This design was run with a modified .lib file in place of the original IHP SG13G2 PDK's. Gate delays, capacitances and power were changed (see the excerpt below), so these are not the results of the original IHP SG13G2. The PDK's .lef, .gds and wire RC files are unchanged.

==> config.mk <==
export PLATFORM = ihp-sg13g2
export DESIGN_NAME = nav_state_integrator
export DESIGN_NICKNAME = d
export VERILOG_FILES = /design/src/rtl/nav_pkg.sv /design/src/rtl/nav_axis_mac.sv /design/src/rtl/nav_state_integrator.sv
export SDC_FILE = /design/constraint.sdc
export NUM_CORES = 2
export LEC_CHECK = 0
export ABC_AREA = 1
export BUFFER_PORTS_ARGS = -buffer_cell sg13g2_buf_1
export CAP_MARGIN = 0
export CORE_AREA = 20 20 368 371
export CTS_CLUSTER_SIZE = 5
export DETAILED_ROUTE_END_ITERATION = 16
export DIE_AREA = 0 0 388 391
export LIB_FILES = /design/modified/sg13g2_stdcell_typ_1p20V_25C.lib
export PLACE_DENSITY = 0.78
export SLEW_MARGIN = 20
export SYNTH_ARGS = -nofsm -noshare
export SYNTH_HDL_FRONTEND = slang
export SYNTH_HIERARCHICAL = 1
export SYNTH_SLANG_ARGS = --single-unit
==> constraint.sdc <==
create_clock -name clk -period 9.6 [get_ports clk]
set_input_delay 0.48 -clock clk [delete_from_list [all_inputs] [get_ports clk]]
set_output_delay 0.48 -clock clk [all_outputs]
set_load 0.01 [all_outputs]
==> src/rtl/nav_pkg.sv <==
// Shared types and helpers for the navigation state integrator.
// FSM state encoding, command encoding and saturation limits.
package nav_pkg;

  typedef enum logic [1:0] {
    ST_IDLE = 2'd0,
    ST_CALC = 2'd1,
    ST_OUT  = 2'd2
  } state_t;

  localparam logic CMD_SET  = 1'b1;
  localparam logic CMD_PROP = 1'b0;

  // Wide enough for any supported word width; callers truncate to their width.
  localparam int unsigned LIM_W = 128;

  // Largest representable signed value of a w-bit word.
  function automatic logic signed [LIM_W-1:0] sat_max(input int unsigned w);
    return (LIM_W'(1) << (w - 1)) - LIM_W'(1);
  endfunction

  // Most negative representable signed value of a w-bit word.
  function automatic logic signed [LIM_W-1:0] sat_min(input int unsigned w);
    return -(LIM_W'(1) << (w - 1));
  endfunction

endpackage

==> src/rtl/nav_axis_mac.sv <==
// One-axis update: pos + ((vel * dt) >>> FRAC) with range detection.
// Build option NAV_SAT_EN: saturate out-of-range sums instead of wrapping.
module nav_axis_mac
  import nav_pkg::*;
#(
  parameter int unsigned WIDTH = 32,
  parameter int unsigned DT_W  = 16,
  parameter int unsigned FRAC  = 8
) (
  input  logic signed [WIDTH-1:0] pos,
  input  logic signed [WIDTH-1:0] vel,
  input  logic        [DT_W-1:0]  dt,
  output logic        [WIDTH-1:0] pos_next_c,
  output logic                    ovf_c
);

  localparam int unsigned PROD_W = WIDTH + DT_W + 1;
  localparam int unsigned SUM_W  = WIDTH + DT_W + 2;
  localparam int unsigned TOP_W  = SUM_W - WIDTH + 1;

  logic signed [DT_W:0]       dt_s;
  logic signed [PROD_W-1:0]   prod;
  logic signed [PROD_W-1:0]   delta;
  logic signed [SUM_W-1:0]    sum;
  logic        [TOP_W-1:0]    top;

  // dt is unsigned: a zero sign bit keeps the product signed but correct
  assign dt_s  = {1'b0, dt};
  assign prod  = $signed(PROD_W'(vel)) * $signed(PROD_W'(dt_s));
  // Arithmetic shift floors toward minus infinity
  assign delta = prod >>> FRAC;
  assign sum   = $signed(SUM_W'(pos)) + $signed(SUM_W'(delta));

  // In range iff every bit from the result sign bit upward agrees
  assign top   = sum[SUM_W-1:WIDTH-1];
  assign ovf_c = !((&top) || !(|top));

`ifdef NAV_SAT_EN
  assign pos_next_c = ovf_c ? (sum[SUM_W-1] ? WIDTH'(sat_min(WIDTH)) : WIDTH'(sat_max(WIDTH)))
                            : WIDTH'(sum);
`else
  assign pos_next_c = WIDTH'(sum);
`endif

endmodule

==> src/rtl/nav_state_integrator.sv <==
// Per-axis position integrator: SET loads state, PROP adds (vel*dt)>>>FRAC
// serially through one shared MAC. Build option NAV_SAT_EN selects
// saturation (defined) or wrap (undefined) on overflow.
module nav_state_integrator
  import nav_pkg::*;
#(
  parameter int unsigned WIDTH = 32,
  parameter int unsigned AXES  = 3,
  parameter int unsigned DT_W  = 16,
  parameter int unsigned FRAC  = 8
) (
  input  logic                    clk,
  input  logic                    rst_n,
  input  logic                    in_valid,
  output logic                    in_ready,
  input  logic                    cmd_set,
  input  logic [AXES*WIDTH-1:0]   pos_in,
  input  logic [AXES*WIDTH-1:0]   vel_in,
  input  logic [DT_W-1:0]         dt_in,
  output logic                    out_valid,
  input  logic                    out_ready,
  output logic [AXES*WIDTH-1:0]   pos_out,
  output logic [AXES*WIDTH-1:0]   vel_out,
  output logic [AXES-1:0]         ovf
);

  localparam int unsigned K_W = (AXES > 1) ? $clog2(AXES) : 1;

  state_t             state;
  logic [K_W-1:0]     k;
  logic [DT_W-1:0]    dt;
  logic [WIDTH-1:0]   pos_axis [AXES];
  logic [WIDTH-1:0]   vel_axis [AXES];
  logic [WIDTH-1:0]   mac_pos_c;
  logic               mac_ovf_c;

  // Unpack the state vectors so the axis counter can select one word
  for (genvar i = 0; i < AXES; i++) begin : g_unpack
    assign pos_axis[i] = pos_out[i*WIDTH +: WIDTH];
    assign vel_axis[i] = vel_out[i*WIDTH +: WIDTH];
  end

  nav_axis_mac #(
    .WIDTH (WIDTH),
    .DT_W  (DT_W),
    .FRAC  (FRAC)
  ) u_mac (
    .pos        (pos_axis[k]),
    .vel        (vel_axis[k]),
    .dt         (dt),
    .pos_next_c (mac_pos_c),
    .ovf_c      (mac_ovf_c)
  );

  // Command FSM: accept in IDLE, one axis per CALC cycle, hold result in OUT
  always_ff @(posedge clk) begin
    if (!rst_n) begin
      state     <= ST_IDLE;
      k         <= '0;
      dt        <= '0;
      in_ready  <= 1'b1;
      out_valid <= 1'b0;
      pos_out   <= '0;
      vel_out   <= '0;
      ovf       <= '0;
    end else begin
      case (state)
        ST_IDLE: begin
          if (in_valid && in_ready) begin
            in_ready <= 1'b0;
            vel_out  <= vel_in;
            dt       <= dt_in;
            if (cmd_set == CMD_SET) begin
              pos_out   <= pos_in;
              ovf       <= '0;
              out_valid <= 1'b1;
              state     <= ST_OUT;
            end else begin
              k     <= '0;
              state <= ST_CALC;
            end
          end
        end
        ST_CALC: begin
          for (int i = 0; i < AXES; i++) begin
            if (k == K_W'(i)) begin
              pos_out[i*WIDTH +: WIDTH] <= mac_pos_c;
              ovf[i]                    <= ovf[i] | mac_ovf_c;
            end
          end
          if (k == K_W'(AXES - 1)) begin
            out_valid <= 1'b1;
            state     <= ST_OUT;
          end else begin
            k <= k + K_W'(1);
          end
        end
        ST_OUT: begin
          if (out_ready) begin
            out_valid <= 1'b0;
            in_ready  <= 1'b1;
            state     <= ST_IDLE;
          end
        end
        default: begin
          out_valid <= 1'b0;
          in_ready  <= 1'b1;
          state     <= ST_IDLE;
        end
      endcase
    end
  end

endmodule

==> ihp-sg13g2_excerpts/config.mk <==
# Some lines of ihp-sg13g2/config.mk
# The design's config.mk overrides what is set with ?=.
export DONT_USE_CELLS += \
sg13g2_lgcp_1 \
sg13g2_sighold \
sg13g2_slgcp_1 \
sg13g2_dfrbp_2
export IO_PLACER_V ?= Metal2
export IO_PLACER_H ?= Metal3
export CORE_MARGIN ?= 17.5
export PLACE_DENSITY ?= 0.65
export MIN_ROUTING_LAYER    ?= Metal2
export MAX_ROUTING_LAYER    ?= Metal5
==> ihp-sg13g2_excerpts/tech.lef <==
# Some lines of ihp-sg13g2/lef/sg13g2_tech.lef
LAYER Metal1
  TYPE ROUTING ;
  DIRECTION HORIZONTAL ;
  PITCH 0.42 ;
  WIDTH 0.16 ;
END Metal1
LAYER Metal2
  TYPE ROUTING ;
  DIRECTION VERTICAL ;
  PITCH 0.48 ;
  WIDTH 0.20 ;
END Metal2
LAYER Metal3
  TYPE ROUTING ;
  DIRECTION HORIZONTAL ;
  PITCH 0.42 ;
  WIDTH 0.20 ;
END Metal3
LAYER Metal4
  TYPE ROUTING ;
  DIRECTION VERTICAL ;
  PITCH 0.48 ;
  WIDTH 0.20 ;
END Metal4
LAYER Metal5
  TYPE ROUTING ;
  DIRECTION HORIZONTAL ;
  PITCH 0.42 ;
  WIDTH 0.20 ;
END Metal5
# Some lines of ihp-sg13g2/lef/sg13g2_stdcell.lef
SITE CoreSite
  CLASS CORE ;
  SIZE 0.48 BY 3.78 ;
END CoreSite
==> ihp-sg13g2_excerpts/setRC.tcl <==
# Some lines of ihp-sg13g2/setRC.tcl
# Resistance in kohm and capacitance in pF, per um of wire. Final timing uses extracted values instead.
set_layer_rc -layer Metal2 -resistance 2.53519E-03 -capacitance 1.69121E-04
set_layer_rc -layer Metal3 -resistance 1.54329E-03 -capacitance 1.82832E-04
set_layer_rc -layer Metal4 -resistance 6.31424E-04 -capacitance 1.66454E-04
set_layer_rc -layer Metal5 -resistance 6.84051E-04 -capacitance 8.57431E-05
set_wire_rc -signal -resistance 2.07259E-03 -capacitance 1.73072E-04
set_wire_rc -clock -resistance 2.48603E-03 -capacitance 1.44812E-04
==> ihp-sg13g2_excerpts/modified/cells.lib <==
/* modified .lib: these are not the original PDK's values */
/* Excerpt of the modified library that the flow read. It holds, for a selection of cell families,
   the type with the most instances after synthesis. Some cells of the worst setup path after
   synthesis are included. Some of that path's arcs have their delay table, with only the index
   points near the path's slews and loads. Where several tables fit an arc's edges, the slowest sets
   its delay; tables that set no delay on this path are left out. Further tables are examples, with
   their first few index points only. Other cells, attributes and tables are omitted. */
/* /design/modified/sg13g2_stdcell_typ_1p20V_25C.lib (modified) */
library (sg13g2_stdcell_typ_1p20V_25C) {
  delay_model : table_lookup;
  capacitive_load_unit (1,pf);
  leakage_power_unit : "1pW";
  time_unit : "1ns";
  voltage_unit : "1V";
  nom_voltage : 1.2;
  power_lut_template (POWER_7x7ds1) {
    variable_1 : input_transition_time;
    variable_2 : total_output_net_capacitance;
  }
  lu_table_template (TIMING_DELAY_7x7ds1) {
    variable_1 : input_net_transition;
    variable_2 : total_output_net_capacitance;
  }
  power_lut_template (passive_POWER_7x1ds1) {
    variable_1 : input_transition_time;
  }
  cell (sg13g2_a21oi_1) {
    area : 9.072;
    cell_leakage_power : 105.319;
    pin (Y) {
      direction : "output";
      function : "!((A1*A2)+B1)";
      max_capacitance : 0.3;
      timing () {
        related_pin : "A1";
        timing_sense : negative_unate;
        timing_type : combinational;
        cell_rise (TIMING_DELAY_7x7ds1) {
          index_1 ("0.0186, 0.0966, 0.174");
          index_2 ("0.001, 0.0234");
          values ( \
            "0.0652052, 0.248397", \
            "0.10098, 0.293515", \
            "0.120564, 0.331448" \
          );
        }
      }
    }
    pin (A1) {
      direction : "input";
      capacitance : 0.00310434;
    }
    pin (A2) {
      direction : "input";
      capacitance : 0.00314097;
    }
    pin (B1) {
      direction : "input";
      capacitance : 0.00296464;
    }
  }
  cell (sg13g2_and2_1) {
    area : 9.072;
    cell_leakage_power : 178.893;
    pin (X) {
      direction : "output";
      function : "(A*B)";
      max_capacitance : 0.3;
      timing () {
        related_pin : "A";
        timing_sense : positive_unate;
        timing_type : combinational;
        cell_rise (TIMING_DELAY_7x7ds1) {
          index_1 ("0.0186, 0.0966");
          index_2 ("0.001, 0.0234, 0.039");
          values ( \
            "0.0556899, 0.113469, 0.150179", \
            "0.0827292, 0.141326, 0.177972" \
          );
        }
      }
    }
    pin (A) {
      direction : "input";
      capacitance : 0.00236458;
    }
    pin (B) {
      direction : "input";
      capacitance : 0.00235859;
    }
  }
  cell (sg13g2_buf_1) {
    area : 7.2576;
    cell_leakage_power : 83.8409;
    pin (X) {
      direction : "output";
      function : "A";
      max_capacitance : 0.3;
    }
    pin (A) {
      direction : "input";
      capacitance : 0.00181071;
    }
  }
  cell (sg13g2_buf_16) {
    area : 45.36;
    pin (X) {
      direction : "output";
      function : "A";
      max_capacitance : 4.8;
      timing () {
        related_pin : "A";
        timing_sense : positive_unate;
        timing_type : combinational;
        cell_fall (TIMING_DELAY_7x7ds1) {
          index_1 ("0.0186, 0.0966");
          index_2 ("0.001, 0.3744");
          values ( \
            "0.0858471, 0.176202", \
            "0.136214, 0.228328" \
          );
        }
      }
    }
    pin (A) {
      direction : "input";
      capacitance : 0.0136399;
    }
  }
  cell (sg13g2_dfrbpq_1) {
    area : 48.9888;
    cell_leakage_power : 796.405;
    pin (Q) {
      direction : "output";
      function : "IQ";
      max_capacitance : 0.3;
      timing () {
        related_pin : "CLK";
        timing_sense : non_unate;
        timing_type : rising_edge;
        cell_fall (TIMING_DELAY_7x7ds1) {
          index_1 ("0.0186, 0.0966");
          index_2 ("0.001, 0.0234");
          values ( \
            "0.151199, 0.204936", \
            "0.188056, 0.241916" \
          );
        }
      }
    }
    pin (CLK) {
      direction : "input";
      capacitance : 0.00204956;
      internal_power () {
        rise_power (passive_POWER_7x1ds1) {
          index_1 ("0.0186, 0.0966, 0.174");
          values ( \
            "0.00817463, 0.00788877, 0.00790831" \
          );
        }
      }
    }
    pin (D) {
      direction : "input";
      capacitance : 0.00105052;
    }
    pin (RESET_B) {
      direction : "input";
      capacitance : 0.00376413;
    }
    ff (IQ,IQN) {
      clear : "RESET_B'";
      clocked_on : "CLK";
      next_state : "D";
    }
  }
  cell (sg13g2_inv_1) {
    area : 5.4432;
    cell_leakage_power : 56.0728;
    pin (Y) {
      direction : "output";
      function : "!(A)";
      max_capacitance : 0.3;
      timing () {
        related_pin : "A";
        timing_sense : negative_unate;
        timing_type : combinational;
        cell_fall (TIMING_DELAY_7x7ds1) {
          index_1 ("0.0186, 0.0966");
          index_2 ("0.001, 0.0234");
          values ( \
            "0.0206792, 0.0750341", \
            "0.0412716, 0.122564" \
          );
        }
      }
    }
    pin (A) {
      direction : "input";
      capacitance : 0.00229396;
    }
  }
  cell (sg13g2_nand2_1) {
    area : 7.2576;
    cell_leakage_power : 121.056;
    pin (Y) {
      direction : "output";
      function : "!(A*B)";
      max_capacitance : 0.3;
      timing () {
        related_pin : "A";
        timing_sense : negative_unate;
        timing_type : combinational;
        cell_fall (TIMING_DELAY_7x7ds1) {
          index_1 ("0.0186, 0.0966");
          index_2 ("0.001, 0.0234");
          values ( \
            "0.042209, 0.173799", \
            "0.0741037, 0.231839" \
          );
        }
      }
    }
    pin (A) {
      direction : "input";
      capacitance : 0.00279935;
    }
    pin (B) {
      direction : "input";
      capacitance : 0.00288878;
    }
  }
  cell (sg13g2_nor2_1) {
    area : 7.2576;
    cell_leakage_power : 92.8743;
    pin (Y) {
      direction : "output";
      function : "!(A+B)";
      max_capacitance : 0.3;
      timing () {
        related_pin : "A";
        timing_sense : negative_unate;
        timing_type : combinational;
        cell_rise (TIMING_DELAY_7x7ds1) {
          index_1 ("0.0966, 0.174");
          index_2 ("0.001, 0.0234");
          values ( \
            "0.086606, 0.269333", \
            "0.103578, 0.305179" \
          );
        }
      }
      internal_power () {
        related_pin : "B";
        rise_power (POWER_7x7ds1) {
          index_1 ("0.0186, 0.0966");
          index_2 ("0.001, 0.0234");
          values ( \
            "0.00283408, 0.00336417", \
            "0.00272824, 0.0030428" \
          );
        }
      }
    }
    pin (A) {
      direction : "input";
      capacitance : 0.00243254;
    }
    pin (B) {
      direction : "input";
      capacitance : 0.00233525;
    }
  }
  cell (sg13g2_o21ai_1) {
    area : 9.072;
    cell_leakage_power : 153.234;
    pin (Y) {
      direction : "output";
      function : "!((A1+A2)*B1)";
      max_capacitance : 0.3;
      timing () {
        related_pin : "A2";
        timing_sense : negative_unate;
        timing_type : combinational;
        cell_rise (TIMING_DELAY_7x7ds1) {
          index_1 ("0.0966, 0.174");
          index_2 ("0.001, 0.0234");
          values ( \
            "0.133604, 0.383028", \
            "0.164984, 0.435928" \
          );
        }
      }
    }
    pin (A1) {
      direction : "input";
      capacitance : 0.00266352;
    }
    pin (A2) {
      direction : "input";
      capacitance : 0.00263907;
    }
    pin (B1) {
      direction : "input";
      capacitance : 0.00253561;
    }
  }
  cell (sg13g2_tiehi) {
    area : 7.2576;
    cell_leakage_power : 90.5831;
    pin (L_HI) {
      direction : "output";
      function : "1";
    }
  }
  cell (sg13g2_xnor2_1) {
    area : 14.5152;
    cell_leakage_power : 192.819;
    pin (Y) {
      direction : "output";
      function : "!(A^B)";
      max_capacitance : 0.3;
      timing () {
        related_pin : "B";
        timing_sense : positive_unate;
        timing_type : combinational;
        when : "A";
        cell_fall (TIMING_DELAY_7x7ds1) {
          index_1 ("0.0186, 0.0966");
          index_2 ("0.001, 0.0234");
          values ( \
            "0.110787, 0.251313", \
            "0.160095, 0.304336" \
          );
        }
      }
      internal_power () {
        related_pin : "B";
        rise_power (POWER_7x7ds1) {
          index_1 ("0.0186, 0.0966");
          index_2 ("0.001, 0.0234");
          values ( \
            "0.010182, 0.0101396", \
            "0.00975036, 0.00995215" \
          );
        }
      }
    }
    pin (A) {
      direction : "input";
      capacitance : 0.0047223;
    }
    pin (B) {
      direction : "input";
      capacitance : 0.00427418;
    }
  }
}
Results with the modified .lib:
* After elaboration in Yosys (flattened, before gate mapping)
Cells that the tools add are included. Widths: inputs -> output; s select.
Storage, ports and cells: bits in registers 217, bits in latches 0, bits in writable memories 0, bits in read-only memories 0, input port bits 213, output and inout bits 197, word-level logic and storage cells 85, memories 0
Operators by class: add/subtract/negate cells 2, $mul 1, div/mod/pow operators 0, order comparisons 1, equal/unequal tests 12, shift operators 0, multiplexer cells 35, bitwise gates (word level) 5, reduce and logical (&&, ||, !) cells 17
Operator list (count):
- $mux 32 | 7
- $mux 96 | 2
- $pmux 96 s2 | 1
- $bmux 32 s2 | 2
- $mul 32x17->49 | 1
- $add 32x41->42 | 1
- $reduce_and 4->1 | 5
- $reduce_and 19->1 | 1
- $reduce_or 19->1 | 1
- $ne 2x2->1 const B | 8
- $mux 2 | 7
- $mux 1 | 9
- $mux 3 | 2
- $pmux 1 s3 | 2
- $pmux 2 s3 | 1
- $pmux 3 s2 | 1
- $reduce_and 3->1 | 2
- $eq 2x1->1 const B | 2
- $eq 2x2->1 const B | 2
- $logic_not 2->1 | 2
- $pmux 2 s2 | 1
- $ge 3x3->1 const B | 1
- $not 2->3 | 1
- $or 1x1->1 | 3
- 7 further kinds | 8

* Longest topological paths before layout
depth in word-level cells 13, gate-level depth with buffers 85, depth with buffers taken out 80

* Cells and area by module
The synthesis kept the hierarchy.
Modules (own cells, without submodules):
- nav_axis_mac | instances 1, cells an instance 4550, area each 43314.5 sq um, sequential area each 0.0 sq um
- nav_state_integrator | instances 1, cells an instance 1528, area each 22634.0 sq um, sequential area each 10630.6 sq um

* Worst setup path before layout
OpenSTA, ideal clock, no wires.
path type register to register, start point reg k[0], end point reg ovf[0], setup time 117 ps, arrival 7174 ps, data required time 9483 ps, setup slack 2308 ps, cell stages (with the launch flop) 78, path buffers 8, period minus slack after synthesis 7292 ps, path through dfrbpq_1 > buf_4 > nor2_2 > inv_1 > buf_2 > buf_1 > o21ai_1 > buf_8 > buf_8 > inv_4 > buf_16 > nor2_2 > inv_2 > nor2_1 > nor2_1 > and2_1 > nor2_1 > xnor2_1 > [... 42 more ...] > nor2b_2 > nor2b_1 > nor2b_2 > nor2b_1 > nor2b_2 > nor2b_2 > nor2b_2 > xnor2_1 > nor2_1 > and3_1 > nand2_1 > nor2_2 > and3_1 > and2_1 > nor2_2 > and3_1 > nor2_1 > nor2b_1
On the way: word-level cells in the longest chain between the ends 13, elaborated cells between the ends (all ways) 20, those cells by class add/sub: 1; mul: 1; eq/ne: 1; mux: 8; bitwise: 2; reduce/logical: 7
RTL lines:
- from (decl) | line nav_state_integrator.sv:30 | logic [K_W-1:0] k;
- from (signal assigned) | line nav_state_integrator.sv:95 | k <= k + K_W'(1);
- $not 2->3 (implied by the code) * | line nav_state_integrator.sv:48, nav_state_integrator.sv:49
- $bmux 32 s2 | line nav_state_integrator.sv:49 | .vel (vel_axis[k]),
- $mux 32 (implied by the code) (2 in a row) | line nav_state_integrator.sv:49
- $mul 32x17->49 | line nav_axis_mac.sv:29 | assign prod = $signed(PROD_W'(vel)) * $signed(PROD_W'(dt_s));
- $add 32x41->42 * | line nav_axis_mac.sv:32 | assign sum = $signed(SUM_W'(pos)) + $signed(SUM_W'(delta));
- $reduce_or 19->1 | line nav_axis_mac.sv:36 | assign ovf_c = !((&top) || !(|top));
- $logic_not 1->1 | line nav_axis_mac.sv:36
- $logic_or 1x1->1 * | line nav_axis_mac.sv:36
- $logic_not 1->1 * | line nav_axis_mac.sv:36
- via mac_ovf_c | line nav_state_integrator.sv:35 | logic mac_ovf_c;
- $or 1x1->1 * | line nav_state_integrator.sv:88 | ovf[i] <= ovf[i] | mac_ovf_c;
- $mux 1 * | line nav_state_integrator.sv:86 | if (k == K_W'(i)) begin
- $pmux 3 s2 * | line nav_state_integrator.sv:67 | case (state)
- to (signal, indexed assignment) | line nav_state_integrator.sv:88
- to (decl) | line nav_state_integrator.sv:24 | output logic [AXES-1:0] ovf
The timed path passes the listed nets; every way through them passes the cells marked *. The select of a mux whose other input is x is not followed. A chain may end at the register's enable or synchronous reset.

* Worst setup path after layout
start point reg k[1], end point reg ovf[2]
Same word-level chain as after synthesis.

* Use of the excerpt's cells after synthesis
Instances and area:
- nor2_1 | count 1333, area of all instances 9674.4 sq um
- xnor2_1 | count 682, area of all instances 9899.4 sq um
- inv_1 | count 668, area of all instances 3636.1 sq um
- a21oi_1 | count 461, area of all instances 4182.2 sq um
- nand2_1 | count 438, area of all instances 3178.8 sq um
- and2_1 | count 360, area of all instances 3265.9 sq um
- o21ai_1 | count 239, area of all instances 2168.2 sq um
- dfrbpq_1 | count 217, area of all instances 10630.6 sq um
- buf_1 | count 103, area of all instances 747.5 sq um
- buf_16 | count 18, area of all instances 816.5 sq um
- tiehi | count 1, area of all instances 7.3 sq um
- other types (23) | count 1558, area of all instances 17741.7 sq um
- total | count 6078, area of all instances 65948.5 sq um

* Cell delays on the worst setup path before layout
OpenSTA, ideal clock, no wires.
Start of the path: path type register to register, clock arrival at the launching flip-flop 0.0000 ns
Arc by arc:
- dfrbpq_1 | arc CLK->Q, transitions rise->fall, input transition 0.0000 ns, fanout 1, load capacitance 0.0028 pF, arc delay 0.1468 ns
- buf_4 | arc A->X, transitions fall->fall, input transition 0.0194 ns, fanout 4, load capacitance 0.0174 pF, arc delay 0.1009 ns
- nor2_2 | arc A->Y, transitions fall->rise, input transition 0.0386 ns, fanout 2, load capacitance 0.0045 pF, arc delay 0.0739 ns
- inv_1 | arc A->Y, transitions rise->fall, input transition 0.0542 ns, fanout 2, load capacitance 0.0074 pF, arc delay 0.0490 ns
- buf_2 | arc A->X, transitions fall->fall, input transition 0.0368 ns, fanout 10, load capacitance 0.0234 pF, arc delay 0.1357 ns
- buf_1 | arc A->X, transitions fall->fall, input transition 0.0661 ns, fanout 10, load capacitance 0.0249 pF, arc delay 0.1797 ns
- o21ai_1 | arc A2->Y, transitions fall->rise, input transition 0.1151 ns, fanout 1, load capacitance 0.0070 pF, arc delay 0.2089 ns
- buf_8 | arc A->X, transitions rise->rise, input transition 0.1768 ns, fanout 3, load capacitance 0.0126 pF, arc delay 0.1682 ns
- buf_8 | arc A->X, transitions rise->rise, input transition 0.0378 ns, fanout 10, load capacitance 0.0348 pF, arc delay 0.1067 ns
- inv_4 | arc A->Y, transitions rise->fall, input transition 0.0429 ns, fanout 1, load capacitance 0.0134 pF, arc delay 0.0311 ns
- buf_16 | arc A->X, transitions fall->fall, input transition 0.0214 ns, fanout 10, load capacitance 0.0325 pF, arc delay 0.0953 ns
- nor2_2 | arc A->Y, transitions fall->rise, input transition 0.0302 ns, fanout 2, load capacitance 0.0094 pF, arc delay 0.0901 ns
- [... 54 more ...]
- nor2b_2 | arc A->Y, transitions rise->fall, input transition 0.0554 ns, fanout 2, load capacitance 0.0086 pF, arc delay 0.0535 ns
- xnor2_1 | arc B->Y, transitions fall->fall, input transition 0.0425 ns, fanout 2, load capacitance 0.0052 pF, arc delay 0.1526 ns
- nor2_1 | arc A->Y, transitions fall->rise, input transition 0.1139 ns, fanout 1, load capacitance 0.0024 pF, arc delay 0.1017 ns
- and3_1 | arc A->X, transitions rise->rise, input transition 0.0646 ns, fanout 1, load capacitance 0.0028 pF, arc delay 0.0965 ns
- nand2_1 | arc A->Y, transitions rise->fall, input transition 0.0273 ns, fanout 1, load capacitance 0.0047 pF, arc delay 0.0678 ns
- nor2_2 | arc A->Y, transitions fall->rise, input transition 0.0595 ns, fanout 1, load capacitance 0.0024 pF, arc delay 0.0738 ns
- and3_1 | arc A->X, transitions rise->rise, input transition 0.0452 ns, fanout 1, load capacitance 0.0024 pF, arc delay 0.0885 ns
- and2_1 | arc A->X, transitions rise->rise, input transition 0.0257 ns, fanout 1, load capacitance 0.0046 pF, arc delay 0.0675 ns
- nor2_2 | arc A->Y, transitions rise->fall, input transition 0.0285 ns, fanout 3, load capacitance 0.0069 pF, arc delay 0.0456 ns
- and3_1 | arc B->X, transitions fall->fall, input transition 0.0313 ns, fanout 1, load capacitance 0.0023 pF, arc delay 0.0629 ns
- nor2_1 | arc B->Y, transitions fall->rise, input transition 0.0178 ns, fanout 1, load capacitance 0.0024 pF, arc delay 0.0574 ns
- nor2b_1 | arc A->Y, transitions rise->fall, input transition 0.0548 ns, fanout 1, load capacitance 0.0011 pF, arc delay 0.0421 ns
End of the path: arrival 7.1745 ns, data required time 9.4825 ns, setup slack 2.3081 ns

Results with the modified .lib:
==> results.md <==
* Status: finished, final reports clean
* Synth top area share at between 10% and 20%
* Rows at just over 90
* First drt pass iteration count at 5
* Commonest non-fill, non-tap cells in the layout: 1,326 x nor2_1, 743 x buf_1, 682 x xnor2_1
* Sequential fraction of the synthesis area at ~16%
* Hold/Removal Path Class: input port to flip-flop
* Slowest CP cell: xor2_1
* Vias at 39,600
* CTS sink count at 217
* Least-Margin Pin Slew at between 800 and 900 ps
* CP Data Required Time at between 9000 and 10,000 ps
* Dpl ws at between 300 and 400 ps
* Period utilization at about nine tenths
* Final core occ at between 50 and 60%
* Cell area after synthesis at between 0.06 and 0.07 mm²
* Yosys warning total at 4
* FF-to-FF End: ovf[2]$_SDFFE_PN0P_
* Delay of the slowest critical-path stage at 280 ps
* Setup violations, final at 0
* H-tree levels at 3
* Max-slew headroom at between 60% and 70%
* Inserted Diodes at 0
* Maximum fanout along the worst path at 6
* Die area at between 0.15 and 0.2 mm²
* Slew Limit Fails at 0
* Initial Util at 54.6%
* Mean area per synthesized cell at approximately 11 µm²
* Post-layout min period at 8760 ps
* R2R cell count at 77
* Tot GR Track Use at between 10% and 20%
* Die Ht at about 390 µm
* Area growth syn-to-layout at 9.34%
* 1st-iter DRT viols at ~2,700
* Achievable clock frequency at 114 MHz
* CP Capture Type: flip-flop
* Core area at 0.121 mm²
* Worst Hold End: vel_out[82]$_SDFFE_PN0P_
* Cell variety after synth at 34
* Gp weighted congestion at roughly 0.57
* Synth area leaders: dfrbpq_1 16%, xnor2_1 15%, nor2_1 15%
* Bufs and invs on worst path at 10
* Pin count of the biggest net entering global routing at 9
* Grt ovf at 0
* Hold Fails Final Rpt at 0
* Post-synth top area cell: dfrbpq_1
* Commonest non-fill, non-tap cell in the layout: nor2_1
* CTS buffer count at 53
* I/O Pins at 410
* Initial antenna violation count at 0
* CP Class: flip-flop to flip-flop
* Detailed-route DRC error count at 0
* Clock Path Buffers at 3
* Flop2flop setup slack at roughly 840 ps
* Vias in the first global route at between 30,000 and 40,000
* CTS tree: done
* Critical Path Most Common Cell: nor2_2
* Wire per inst at about 24 µm
* Via density per instance at about 5.8
* Top Family by Delay on Critical Path: simple AND/OR/NAND/NOR gates
* Worst setup SP type: flip-flop
* Worst-skew pair later-pin latency at 410 ps
* Layout Nets at a little over 7,000
* Worst Setup Slack, final at between 800 and 900 ps
* CTS root buffer: buf_16
* Total of max-cap violations at 0
* # Taps at 0
* First-pass GRT wire length at about 240 mm
* Synth Instances at 6,078
* HP Start: vel_in[82]
* Post-Route WL at about 160 mm
* R2r startpoint: k[1]$_SDFFE_PN0P_
* Hold path depth at 3
* Share of cells above drive strength 1 at 7.06%
* Worst-path clk slew at 30 ps
* Max-fanout violation count at 0
* Flops & latches, synth at ~220
* Max Clock Skew at 23.9 ps
* Final ANT Viol Nets at 0
* IO buf count at between 400 and 500
* Post-DP HPWL at roughly 140 mm
* Critical path data arrival time at between 9000 and 10,000 ps
* Die Wd at 388 µm
layout make-up:
type                            count  area [µm²]
Fill cell                        7010       48700
Clock buffer                       58        2590
Sequential cell                   217       10600
Multi-Input combinational cell   4867       47400
Timing Repair Buffer              782        5810
Inverter                          710        4060
Tie cell                          217        1570
Clock inverter                      1        7.26
worst max-delay path by stage:
stage,start,end,depth (start not counted)
floorplan,k[0]$_SDFFE_PN0P_,ovf[0]$_SDFFE_PN0P_,77
global placement,k[1]$_SDFFE_PN0P_,ovf[2]$_SDFFE_PN0P_,62
detailed placement,k[1]$_SDFFE_PN0P_,ovf[2]$_SDFFE_PN0P_,62
CTS,k[1]$_SDFFE_PN0P_,ovf[2]$_SDFFE_PN0P_,62
global route,k[1]$_SDFFE_PN0P_,ovf[0]$_SDFFE_PN0P_,65
finish,k[1]$_SDFFE_PN0P_,ovf[2]$_SDFFE_PN0P_,77
tightest hold or removal path: stages:
cell and delay, ps:
buf_1 70, inv_1 30, a21oi_1 60
metal layers:
| layer | vias up | GRT usage [%] | wire length [µm] |
|---|---|---|---|
| Metal5 | - | 0 | 154 |
| Metal4 | 25 | 1.11 | 14600 |
| Metal3 | 1824 | 19.5 | 64500 |
| Metal2 | 17600 | 34.6 | 83300 |
| Metal1 | 20200 | - | - |
flip-flops by register name, summed over array words and instances, names as in the netlist:
register	cells
k	2
pos_out	96
in_ready	1
vel_out	96
ovf	3
state	2
out_valid	1
dt	16
logic make-up (layout without fill, tap and decap cells):
group                  Yosys count  after routing  share of synthesized area [%]
AO/OA/AOI/OAI                  822            822                           11.8
XOR/XNOR                       783            783                           17.2
buffers and inverters          993           1551                           12.1
flip-flops                     217            217                           16.1
other                            1            217                         0.0110
AND/OR/NAND/NOR               3262           3262                           42.8
cells in the mapped netlist:
cell type,number
nor2_1,1333
a21o_1,35
xor2_1,101
nand3_1,12
inv_8,6
buf_8,48
nor2b_1,401
buf_1,103
nor4_1,2
nand2b_1,80
buf_4,33
buf_16,18
and3_1,250
buf_2,81
inv_1,668
dfrbpq_1,217
nand3b_1,2
nor4_2,1
inv_4,13
nor2b_2,40
o21ai_1,239
a21oi_2,4
nor2_2,172
nor3_2,17
a22oi_1,83
nand2_1,438
tiehi,1
xnor2_1,682
a21oi_1,461
nand2_2,42
nor3_1,64
inv_2,23
and2_1,360
nand2b_2,48
metrics by stage:
step / cells / TNS, ps / cell area (µm²) / hold WS [ps]
global route: 6852 / -151 / 72100 / 117
floorplan: 6294 / 0 / 67500 / 327
global placement: 6714 / 0 / 68700 / 315
detailed placement: 6714 / 0 / 68700 / 321
finish: 6852 / 0 / 72100 / 275
CTS: 6773 / 0 / 71300 / 219
timing repair:
item,4_1_cts,5_1_grt
hold buffers,0,0
setup endpoints to repair,0,11
resized for setup,0,45
setup buffers,0,80
Power is left out: the tool's default activity adds up to more than one toggle a clock period on the data nets, which glitch-free logic cannot reach.
